[src/rtl/ahb3lite_master_if.sv]
// ahb3lite_master_if: AHB3-Lite bus bundle between one initiator and one slave
//   master modport: drives HSEL/HADDR/HTRANS/HWRITE/HSIZE/HBURST/HPROT/HWDATA, samples HRDATA/HREADY/HRESP
//   slave modport: the mirror image
interface ahb3lite_master_if #(
  parameter int HADDR_SIZE = 32,
  parameter int HDATA_SIZE = 32
);
  logic                  HSEL;
  logic [HADDR_SIZE-1:0] HADDR;
  logic [1:0]            HTRANS;
  logic                  HWRITE;
  logic [2:0]            HSIZE;
  logic [2:0]            HBURST;
  logic [3:0]            HPROT;
  logic [HDATA_SIZE-1:0] HWDATA;
  logic [HDATA_SIZE-1:0] HRDATA;
  logic                  HREADY;
  logic                  HRESP;
  modport master (
    output HSEL, HADDR, HTRANS, HWRITE, HSIZE, HBURST, HPROT, HWDATA,
    input  HRDATA, HREADY, HRESP
  );
  modport slave (
    input  HSEL, HADDR, HTRANS, HWRITE, HSIZE, HBURST, HPROT, HWDATA,
    output HRDATA, HREADY, HRESP
  );
endinterface

[src/rtl/ahb3lite_master.sv]
// ahb3lite_master: AHB3-Lite initiator turning SINGLE/INCR4/WRAP4 word commands into pipelined transfers
//   HCLK/HRESETn: clock, synchronous active-low reset
//   cmd_*: command handshake (valid/ready, direction, burst, start address, four packed write beats)
//   rd_valid/rd_data: one pulse per completed read beat; done/err: end-of-command pulses
//   bus: AHB3-Lite master side
module ahb3lite_master #(
  parameter int         HADDR_SIZE = 32,
  parameter int         HDATA_SIZE = 32,
  parameter logic [3:0] HPROT_VAL  = 4'b0011
) (
  input  logic                    HCLK,
  input  logic                    HRESETn,
  input  logic                    cmd_valid,
  output logic                    cmd_ready,
  input  logic                    cmd_write,
  input  logic [1:0]              cmd_burst,
  input  logic [HADDR_SIZE-1:0]   cmd_addr,
  input  logic [4*HDATA_SIZE-1:0] cmd_wdata,
  output logic                    rd_valid,
  output logic [HDATA_SIZE-1:0]   rd_data,
  output logic                    done,
  output logic                    err,
  ahb3lite_master_if.master       bus
);
  typedef enum logic [1:0] {IDLE, ADDR, LAST, ABORT} state_t;
  localparam logic [1:0] T_IDLE = 2'b00, T_NONSEQ = 2'b10, T_SEQ = 2'b11;
  state_t state, state_n;
  logic [1:0] beat;
  logic single;
  logic [3:0][HDATA_SIZE-1:0] wbuf;
  logic accept, dp, adv, last_beat, err_start, capture, finish;
  logic [HADDR_SIZE-1:0] addr_nxt;
  assign bus.HSIZE = 3'b010;
  assign bus.HPROT = HPROT_VAL;
  // beat counts accepted address phases, so a nonzero beat in ADDR means the previous beat is in its data phase
  always_comb begin
    accept    = state == IDLE && cmd_valid && cmd_ready;
    dp        = (state == ADDR && beat != 2'd0) || state == LAST;
    err_start = dp && bus.HRESP && !bus.HREADY;
    adv       = state == ADDR && bus.HREADY;
    last_beat = single || beat == 2'd3;
    capture   = dp && bus.HREADY && !bus.HRESP && !bus.HWRITE;
    finish    = (state == LAST || state == ABORT) && bus.HREADY;
    addr_nxt  = bus.HBURST == 3'b010 ? {bus.HADDR[HADDR_SIZE-1:4], bus.HADDR[3:2] + 2'd1, 2'b00}
                                     : bus.HADDR + HADDR_SIZE'(4);
    state_n   = state;
    case (state)
      IDLE:    state_n = accept ? ADDR : IDLE;
      ADDR:    state_n = err_start ? ABORT : adv && last_beat ? LAST : ADDR;
      LAST:    state_n = err_start ? ABORT : bus.HREADY ? IDLE : LAST;
      default: state_n = bus.HREADY ? IDLE : ABORT;
    endcase
  end
  always_ff @(posedge HCLK) begin
    state <= !HRESETn ? IDLE : state_n;
  end
  always_ff @(posedge HCLK) begin
    if (!HRESETn) begin
      cmd_ready  <= 1'b0;
      rd_valid   <= 1'b0;
      rd_data    <= '0;
      done       <= 1'b0;
      err        <= 1'b0;
      bus.HSEL   <= 1'b0;
      bus.HADDR  <= '0;
      bus.HTRANS <= T_IDLE;
      bus.HWRITE <= 1'b0;
      bus.HBURST <= 3'b000;
      bus.HWDATA <= '0;
      beat       <= 2'd0;
      single     <= 1'b1;
    end else begin
      cmd_ready <= state_n == IDLE;
      rd_valid  <= capture;
      done      <= finish;
      err       <= finish && state == ABORT;
      if (capture) rd_data <= bus.HRDATA;
      if (accept) begin
        bus.HSEL   <= 1'b1;
        bus.HADDR  <= {cmd_addr[HADDR_SIZE-1:2], 2'b00};
        bus.HTRANS <= T_NONSEQ;
        bus.HWRITE <= cmd_write;
        bus.HBURST <= cmd_burst == 2'd1 ? 3'b011 : cmd_burst == 2'd2 ? 3'b010 : 3'b000;
        single     <= !(cmd_burst == 2'd1 || cmd_burst == 2'd2);
        beat       <= 2'd0;
        wbuf       <= cmd_wdata;
      end else if (err_start) begin
        // first ERROR cycle: cancel the pending address phase
        bus.HSEL   <= 1'b0;
        bus.HTRANS <= T_IDLE;
      end else if (adv) begin
        bus.HWDATA <= wbuf[beat];
        beat       <= beat + 2'd1;
        bus.HSEL   <= !last_beat;
        bus.HTRANS <= last_beat ? T_IDLE : T_SEQ;
        if (!last_beat) bus.HADDR <= addr_nxt;
      end
    end
  end
endmodule
[src/flat_wrapper.sv]
// flat-port wrapper written by rule: the top's interface ports become plain ports
module ahb3lite_master_flat 
#(
  parameter int         HADDR_SIZE = 32,
  parameter int         HDATA_SIZE = 32,
  parameter logic [3:0] HPROT_VAL  = 4'b0011
)
  (HCLK, HRESETn, cmd_valid, cmd_ready, cmd_write, cmd_burst, cmd_addr, cmd_wdata, rd_valid, rd_data, done, err, bus_HSEL, bus_HADDR, bus_HTRANS, bus_HWRITE, bus_HSIZE, bus_HBURST, bus_HPROT, bus_HWDATA, bus_HRDATA, bus_HREADY, bus_HRESP);
  ahb3lite_master_if #(.HADDR_SIZE(HADDR_SIZE), .HDATA_SIZE(HDATA_SIZE)) bus_i ();
  input  logic HCLK;
  input  logic HRESETn;
  input  logic cmd_valid;
  output logic cmd_ready;
  input  logic cmd_write;
  input  logic [1:0] cmd_burst;
  input  logic [HADDR_SIZE-1:0] cmd_addr;
  input  logic [4*HDATA_SIZE-1:0] cmd_wdata;
  output logic rd_valid;
  output logic [HDATA_SIZE-1:0] rd_data;
  output logic done;
  output logic err;
  output wire logic [$bits(bus_i.HSEL)-1:0] bus_HSEL;
  output wire logic [$bits(bus_i.HADDR)-1:0] bus_HADDR;
  output wire logic [$bits(bus_i.HTRANS)-1:0] bus_HTRANS;
  output wire logic [$bits(bus_i.HWRITE)-1:0] bus_HWRITE;
  output wire logic [$bits(bus_i.HSIZE)-1:0] bus_HSIZE;
  output wire logic [$bits(bus_i.HBURST)-1:0] bus_HBURST;
  output wire logic [$bits(bus_i.HPROT)-1:0] bus_HPROT;
  output wire logic [$bits(bus_i.HWDATA)-1:0] bus_HWDATA;
  input wire logic [$bits(bus_i.HRDATA)-1:0] bus_HRDATA;
  input wire logic [$bits(bus_i.HREADY)-1:0] bus_HREADY;
  input wire logic [$bits(bus_i.HRESP)-1:0] bus_HRESP;
  assign bus_HSEL = bus_i.HSEL;
  assign bus_HADDR = bus_i.HADDR;
  assign bus_HTRANS = bus_i.HTRANS;
  assign bus_HWRITE = bus_i.HWRITE;
  assign bus_HSIZE = bus_i.HSIZE;
  assign bus_HBURST = bus_i.HBURST;
  assign bus_HPROT = bus_i.HPROT;
  assign bus_HWDATA = bus_i.HWDATA;
  assign bus_i.HRDATA = bus_HRDATA;
  assign bus_i.HREADY = bus_HREADY;
  assign bus_i.HRESP = bus_HRESP;
  ahb3lite_master #(.HADDR_SIZE(HADDR_SIZE), .HDATA_SIZE(HDATA_SIZE), .HPROT_VAL(HPROT_VAL)) u_core (.HCLK(HCLK), .HRESETn(HRESETn), .cmd_valid(cmd_valid), .cmd_ready(cmd_ready), .cmd_write(cmd_write), .cmd_burst(cmd_burst), .cmd_addr(cmd_addr), .cmd_wdata(cmd_wdata), .rd_valid(rd_valid), .rd_data(rd_data), .done(done), .err(err), .bus(bus_i));
endmodule
[config.mk]
export PLATFORM = ihp-sg13g2
export DESIGN_NAME = ahb3lite_master_flat
export DESIGN_NICKNAME = d
export VERILOG_FILES = /design/src/rtl/ahb3lite_master_if.sv /design/src/rtl/ahb3lite_master.sv /design/src/flat_wrapper.sv
export SDC_FILE = /design/constraint.sdc
export NUM_CORES = 1
export LEC_CHECK = 0
export ABC_AREA = 1
export BUFFER_PORTS_ARGS = -buffer_cell sg13g2_buf_2
export CAP_MARGIN = 40
export CORE_AREA = 20 20 224 227
export CTS_CLUSTER_DIAMETER = 100
export DETAILED_ROUTE_END_ITERATION = 7
export DIE_AREA = 0 0 244 247
export PLACE_DENSITY = 0.73
export RECOVER_POWER = 100
export SETUP_SLACK_MARGIN = 0.2
export SYNTH_ARGS = -nofsm -noshare
export SYNTH_HDL_FRONTEND = slang
export SYNTH_SLANG_ARGS = --single-unit
[constraint.sdc]
create_clock -name HCLK -period 3.1 [get_ports HCLK]
set_input_delay 0 -clock HCLK [delete_from_list [all_inputs] [get_ports HCLK]]
set_output_delay 0 -clock HCLK [all_outputs]
set_load 0.02 [all_outputs]
==> impl_metrics.env, run 1 <==
export IMPL_finalSetupViolCount=0
export IMPL_critPathCaptureType="register"
export IMPL_die_w_um=244
export IMPL_drt_total_wl_um=52000
export IMPL_port_buffers=303
export IMPL_min_path_type="in2reg"
export IMPL_synth_top_area_share_pct=60.6
export IMPL_antenna_cells=0
export IMPL_rows=54
export IMPL_worstSetupStartpointType="register"
export IMPL_crit_path_max_fanout=5
export IMPL_die_y_um=247
export IMPL_cts_htree_levels=3
export IMPL_pin_count=314
export IMPL_rrSetupSlack_ps=330
export IMPL_dp_hpwl_um=35900
export IMPL_switching_share_pct=17.2
export IMPL_cellPowerDensity_nw_per_um2=309
export IMPL_critical_path_class="reg2reg"
export IMPL_grt_pass1_vias=10258
export IMPL_dp_cells=1559
export IMPL_cts_buffers=39
export IMPL_drive_gt1_share_pct=14.0
export IMPL_period_share_pct=89.5
export IMPL_clock_sinks=239
export IMPL_post_route_drc_count=0
export IMPL_p_leak_nw=1050
export IMPL_final_nets=1998
export IMPL_cts_tree="done"
export IMPL_internal_power_mw=7.31
export IMPL_root_buffer="buf_8"
export IMPL_vias_per_cell=5.43
export IMPL_drv_slew=0
export IMPL_area_growth_pct=48.3
export IMPL_grt_setup_unrepaired="no"
export IMPL_netSwitchingPower_mw=1.52
export IMPL_netlist_top_cells_area="dfrbpq_1 (61%), mux2_1 (10%), a21oi_1 (5.7%)"
export IMPL_combPwrFrac_pct=11.4
export IMPL_grt_overflow=0
export IMPL_finalHoldViolCount=0
export IMPL_clock_path_buffers=3
export IMPL_firstDrtPassIters=4
export IMPL_syn_area_um2=19300
export IMPL_wl_per_cell_um=28.9
export IMPL_fin_tns_setup_ps=0
export IMPL_gp_congestion=0.562
export IMPL_syn_area_per_cell_um2=19.6
export IMPL_start_util_pct=46.5
export IMPL_grt_pass1_wl_um=77500
export IMPL_status="completed"
export IMPL_min_period_ps=2770
export IMPL_clock_skew_ps=12.5
export IMPL_clkPwrFrac_pct=29.6
export IMPL_yosysTopAreaCell="dfrbpq_1"
export IMPL_vias=9768
export IMPL_synthCells=987
export IMPL_ys_ff_latch=239
export IMPL_clock_latency_ps=290
export IMPL_path_clk_slew_ps=30
export IMPL_n_fill_cell=1847
export IMPL_grt_max_degree=9
export IMPL_worstPathArrival_ps=2940
export IMPL_required_ps=3270
export IMPL_ys_seq_area_share_pct=60.6
export IMPL_drt_iter0_drc=611
export IMPL_grt_use_total_pct=11.2
export IMPL_metal4WireLength_um=1920
export IMPL_ant_nets=0
export IMPL_antenna_found_initial=0
export IMPL_slew_headroom_pct=83.0
export IMPL_stdcell_count=1799
export IMPL_fmax_mhz=361
export IMPL_synth_cell_types=31
export IMPL_cap_violations=0
export IMPL_metal2_length_um=28200
export IMPL_taps=0
export IMPL_core_area_um2=41500
export IMPL_wl_metal3_um=21900
export IMPL_dieArea_um2=60300
export IMPL_power_frac_seq_pct=59.0
export IMPL_ir_drop_uv=4020
export IMPL_ys_warn_count=1
export IMPL_drv_fanout=0
export IMPL_worst_slew_pin_slew_ps=426
==> layer usage <==
| layer | GRT usage (%) | vias up | part of all wire, % |
|---|---|---|---|
| Metal1 | - | 5004 | - |
| Metal4 | 0.301 | 2 | 3.7 |
| Metal5 | 0 | - | 0.0077 |
| Metal3 | 16.9 | 295 | 42 |
| Metal2 | 28.9 | 4467 | 54 |
==> layout make-up <==
class                   count  area, um^2  area share, %
inverters                  93         524           1.83
repair buffers            600        6490           22.7
multi-input cells         578        6440           22.5
tie cells                 247        1790           6.26
flip-flops and latches    239       11700           40.9
clock inverters             1        5.44         0.0190
clock buffers              41        1660           5.81
==> final timing paths <==
kind,cells after the start,from,end
setup / recovery,15,u_core.bus.HADDR[2],u_core.bus.HADDR[29]
hold reg to reg,1,u_core.bus.HADDR[0],u_core.bus.HADDR[0]
setup reg to reg,15,u_core.bus.HADDR[2],u_core.bus.HADDR[29]
hold / removal,4,cmd_burst[1],u_core.bus.HBURST[1]
==> cells in the mapped netlist <==
library cell  instances
dfrbpq_1            239
a21oi_1             121
mux2_1              111
inv_1                91
o21ai_1              91
buf_1                71
a22oi_1              51
nand2_1              48
nor2_1               31
nor2b_1              26
a221oi_1             23
nand3_1              19
and2_1               12
nand2b_1              9
nand4_1               6
nand2_2               5
nor3_2                5
buf_8                 4
nor3_1                4
a21o_1                3
a21oi_2               3
and3_1                2
nand3b_1              2
xnor2_1               2
xor2_1                2
inv_4                 1
inv_8                 1
nand2b_2              1
nor4_1                1
tiehi                 1
tielo                 1
==> kinds of logic (layout without fill, tap and decap cells) <==
| kind of cell | Yosys count | in the layout | share of synthesized area [%] |
|---|---|---|---|
| compound gates | 292 | 292 | 15.0 |
| flops | 239 | 239 | 60.6 |
| simple gates | 171 | 171 | 7.70 |
| buf+inv | 168 | 735 | 5.87 |
| mux | 111 | 111 | 10.4 |
| xor+xnor | 4 | 4 | 0.301 |
| other cells | 2 | 247 | 0.0752 |
==> per-stage QoR <==
step	power [mW]	hold slack (ps)	utilization [%]	setup WS, ps	cell area (um^2)
floorplan	5.76	99.4	-	842	21100
global placement	6.04	166	57.7	624	24000
detailed placement	6.08	167	57.7	510	24000
CTS	8.84	20.5	69.4	506	28800
global route	9.10	20.1	68.9	117	28600
finish	8.84	30.6	68.9	327	28600
==> power groups by stage <==
stage	Sequential, mW	Combinational [mW]	Clock [mW]
floorplan	5.18	0.580	0
global placement	5.23	0.816	0
finish	5.21	1.01	2.61
global route	5.26	1.10	2.74
detailed placement	5.24	0.837	0
CTS	5.21	0.997	2.63
==> cell usage in the layout (no fill, tap or decap), types with 3 or more instances in the layout <==
cell	n
mux2_1	111
nand3_1	19
nor2b_1	26
a221oi_1	23
tielo	5
nor3_1	5
buf_2	197
buf_8	9
inv_1	92
nor2_1	31
o21ai_1	91
and2_1	12
a21oi_1	121
buf_16	32
buf_1	207
nand2_1	49
nand4_1	6
a21oi_2	3
a21o_1	3
tiehi	242
nor3_2	4
a22oi_1	51
nand2b_1	9
dfrbpq_1	239
nand2_2	4
dlygate4sd3_1	196
==> critical path, cell delays in order (launching register included) <==
cell and delay, ps:
dfrbpq_1 230, nand2_2 100, nor3_1 280, nand4_1 190, buf_2 130, nor3_2 80, nand4_1 220, nor3_2 120
nand4_1 220, nor3_2 120, nand4_1 240, nor3_2 220, nand2_2 150, o21ai_1 150, nand2_1 120, a21oi_2 80
==> registers in the layout, summed over array words and instances (netlist names) <==
signal,count
u_core.bus.HWDATA,32
u_core.single,1
u_core.bus.HADDR,32
u_core.bus.HWRITE,1
u_core.state,2
u_core.beat,2
u_core.bus.HBURST,2
u_core.rd_valid,1
u_core.bus.HTRANS,2
u_core.cmd_ready,1
u_core.rd_data,32
u_core.done,1
u_core.bus.HSEL,1
u_core.err,1
u_core.wbuf,128
==> what timing repair did <==
action	4_1_cts	5_1_grt
setup endpoints to repair	0	2
hold buffers	196	0
setup buffers	0	2
endpoints found under the hold margin	197	0
resized for setup	0	0
Power figures use the tool's default switching activity.
==> run 2: changes to the inputs <==
BUFFER_PORTS_ARGS = -buffer_cell sg13g2_buf_4   (was -buffer_cell sg13g2_buf_2)
==> impl_metrics.env, run 2 (synthesis results as in run 1) <==
export IMPL_critical_path_class="reg2reg"
export IMPL_final_nets=1993
export IMPL_status="completed"
export IMPL_cts_tree="done"
export IMPL_drt_iter0_drc=608
export IMPL_start_util_pct=46.5
export IMPL_drv_slew=0
export IMPL_firstDrtPassIters=5
export IMPL_clock_sinks=239
export IMPL_regMostFlops="u_core.wbuf"
export IMPL_drv_fanout=0
export IMPL_grt_pass1_vias=10095
export IMPL_rr_startpoint="u_core.bus.HADDR[2]"
export IMPL_grt_setup_unrepaired="no"
export IMPL_drive_gt1_share_pct=13.9
export IMPL_antenna_found_initial=0
export IMPL_drt_total_wl_um=51200
export IMPL_grt_pass1_wl_um=76400
export IMPL_path_depth=15
export IMPL_ir_drop_uv=5240
export IMPL_rows=54
export IMPL_port_buffers=303
export IMPL_clock_skew_ps=7.08
export IMPL_cts_htree_levels=3
export IMPL_dp_hpwl_um=36300
export IMPL_clock_latency_ps=290
export IMPL_min_path_type="in2reg"
export IMPL_p_leak_nw=1020
export IMPL_mostFrequentLayoutCells="tiehi (242), dfrbpq_1 (239), buf_1 (203)"
export IMPL_required_ps=3270
export IMPL_layout_commonest_cell="tiehi"
export IMPL_clock_path_buffers=3
export IMPL_cap_violations=0
export IMPL_min_period_ps=2720
export IMPL_die_w_um=244
export IMPL_place_area_um2=25600
export IMPL_crit_path_max_fanout=5
export IMPL_reg2reg_depth=15
export IMPL_worst_slew_pin_slew_ps=552
export IMPL_postLayoutCellArea_um2=29600
export IMPL_taps=0
export IMPL_cts_buffers=39
export IMPL_fmax_mhz=367
export IMPL_rrSetupSlack_ps=380
export IMPL_r2r_end="u_core.bus.HADDR[30]"
export IMPL_worstSetupStartpointType="register"
export IMPL_root_buffer="buf_8"
export IMPL_crit_family="simple AND/OR/NAND/NOR gates"
export IMPL_period_share_pct=87.8
export IMPL_path_clk_slew_ps=30
export IMPL_grt_use_total_pct=11.1
export IMPL_fin_ws_ps=378
export IMPL_metal4WireLength_um=1240
export IMPL_post_route_drc_count=0
export IMPL_vias_per_cell=5.34
export IMPL_crit_buf_inv=1
export IMPL_startpoint="u_core.bus.HADDR[2]"
export IMPL_area_growth_pct=53.6
export IMPL_finalHoldViolCount=0
export IMPL_slowest_stage="nor3_1"
export IMPL_largest_register_ff_count=128
export IMPL_wl_metal3_um=22300
export IMPL_ant_nets=0
export IMPL_cellPowerDensity_nw_per_um2=300
export IMPL_holdWs_ps=11.9
export IMPL_dieArea_um2=60300
export IMPL_worstPathArrival_ps=2890
export IMPL_wl_per_cell_um=28.5
export IMPL_slew_headroom_pct=78.0
export IMPL_die_y_um=247
export IMPL_metal2_length_um=27700
export IMPL_crit_path_cell_trace="nand2_2 > nor3_1 > nand4_1 > buf_1 > nor3_2 > nand4_1 > nor3_2 > nand4_1 > nor3_2 > nand4_1 > nor3_2 > nand2_2 > o21ai_1 > nand2_1 > a21oi_2"
export IMPL_crit_end="u_core.bus.HADDR[30]"
export IMPL_vias=9576
export IMPL_pin_count=314
export IMPL_dpl_worst_slack_ps=506
export IMPL_grt_max_degree=9
export IMPL_core_area_um2=41500
export IMPL_critPathCaptureType="register"
export IMPL_antenna_cells=0
export IMPL_fin_tns_setup_ps=0
export IMPL_finalSetupViolCount=0
export IMPL_cpPeakStageDelay_ps=260
export IMPL_gp_congestion=0.561
export IMPL_grt_overflow=0
## run 2: per-stage QoR
step | total power [mW] | instances | utilization [%]
3_3_place_gp | 6.11 | 1553 | 61.5
5_1_grt | 9.16 | 1794 | 71.4
2_1_floorplan | 5.76 | 1232 | -
6_report | 8.90 | 1794 | 71.4
3_5_place_dp | 6.15 | 1553 | 61.5
4_1_cts | 8.92 | 1791 | 73.2
## run 2: worst min-delay path by stage
stage,start,end,cells past startpoint,slack (ps)
after CTS,cmd_valid,u_core.bus.HBURST[1],3,3
after detailed placement,cmd_wdata[10],u_core.wbuf[10],3,170
after floorplan,cmd_write,u_core.bus.HWRITE,2,100
after global routing,cmd_burst[1],u_core.bus.HBURST[1],4,20
final,cmd_valid,u_core.bus.HBURST[1],3,10
after global placement,cmd_wdata[14],u_core.wbuf[14],3,170
## run 2: worst min-delay path: stages
cell and delay, ps:
buf_4 60, nand4_1 120, a21oi_1 90
## run 2: what timing repair did
item / in CTS / in global routing
hold endpoints to repair: 197 / 0
resized for setup: 0 / 0
endpoints found under the setup margin: 0 / 1
setup buffers: 0 / 3
hold buffers: 196 / 0
## run 2: metal layers
| metal | track usage, % | up-vias | share of wire (%) |
|---|---|---|---|
| Metal3 | 17.1 | 205 | 44 |
| Metal2 | 28.1 | 4383 | 54 |
| Metal4 | 0.107 | 2 | 2.4 |
| Metal5 | 0 | - | 0.0020 |
| Metal1 | - | 4986 | - |
## run 2: power breakdown
part | internal, mW | switching, mW
Sequential | 4.98 | 0.228
Clock | 1.71 | 0.902
Combinational | 0.672 | 0.401
Total | 7.37 | 1.53
## run 2: area by class of cell
type	instances	area, um^2
fillers	1728	11900
flip-flops and latches	239	11700
repair buffers	595	7520
multi-input cells	578	6440
tie cells	247	1790
clock buffers	41	1660
inverters	93	524
clock inverters	1	5.44
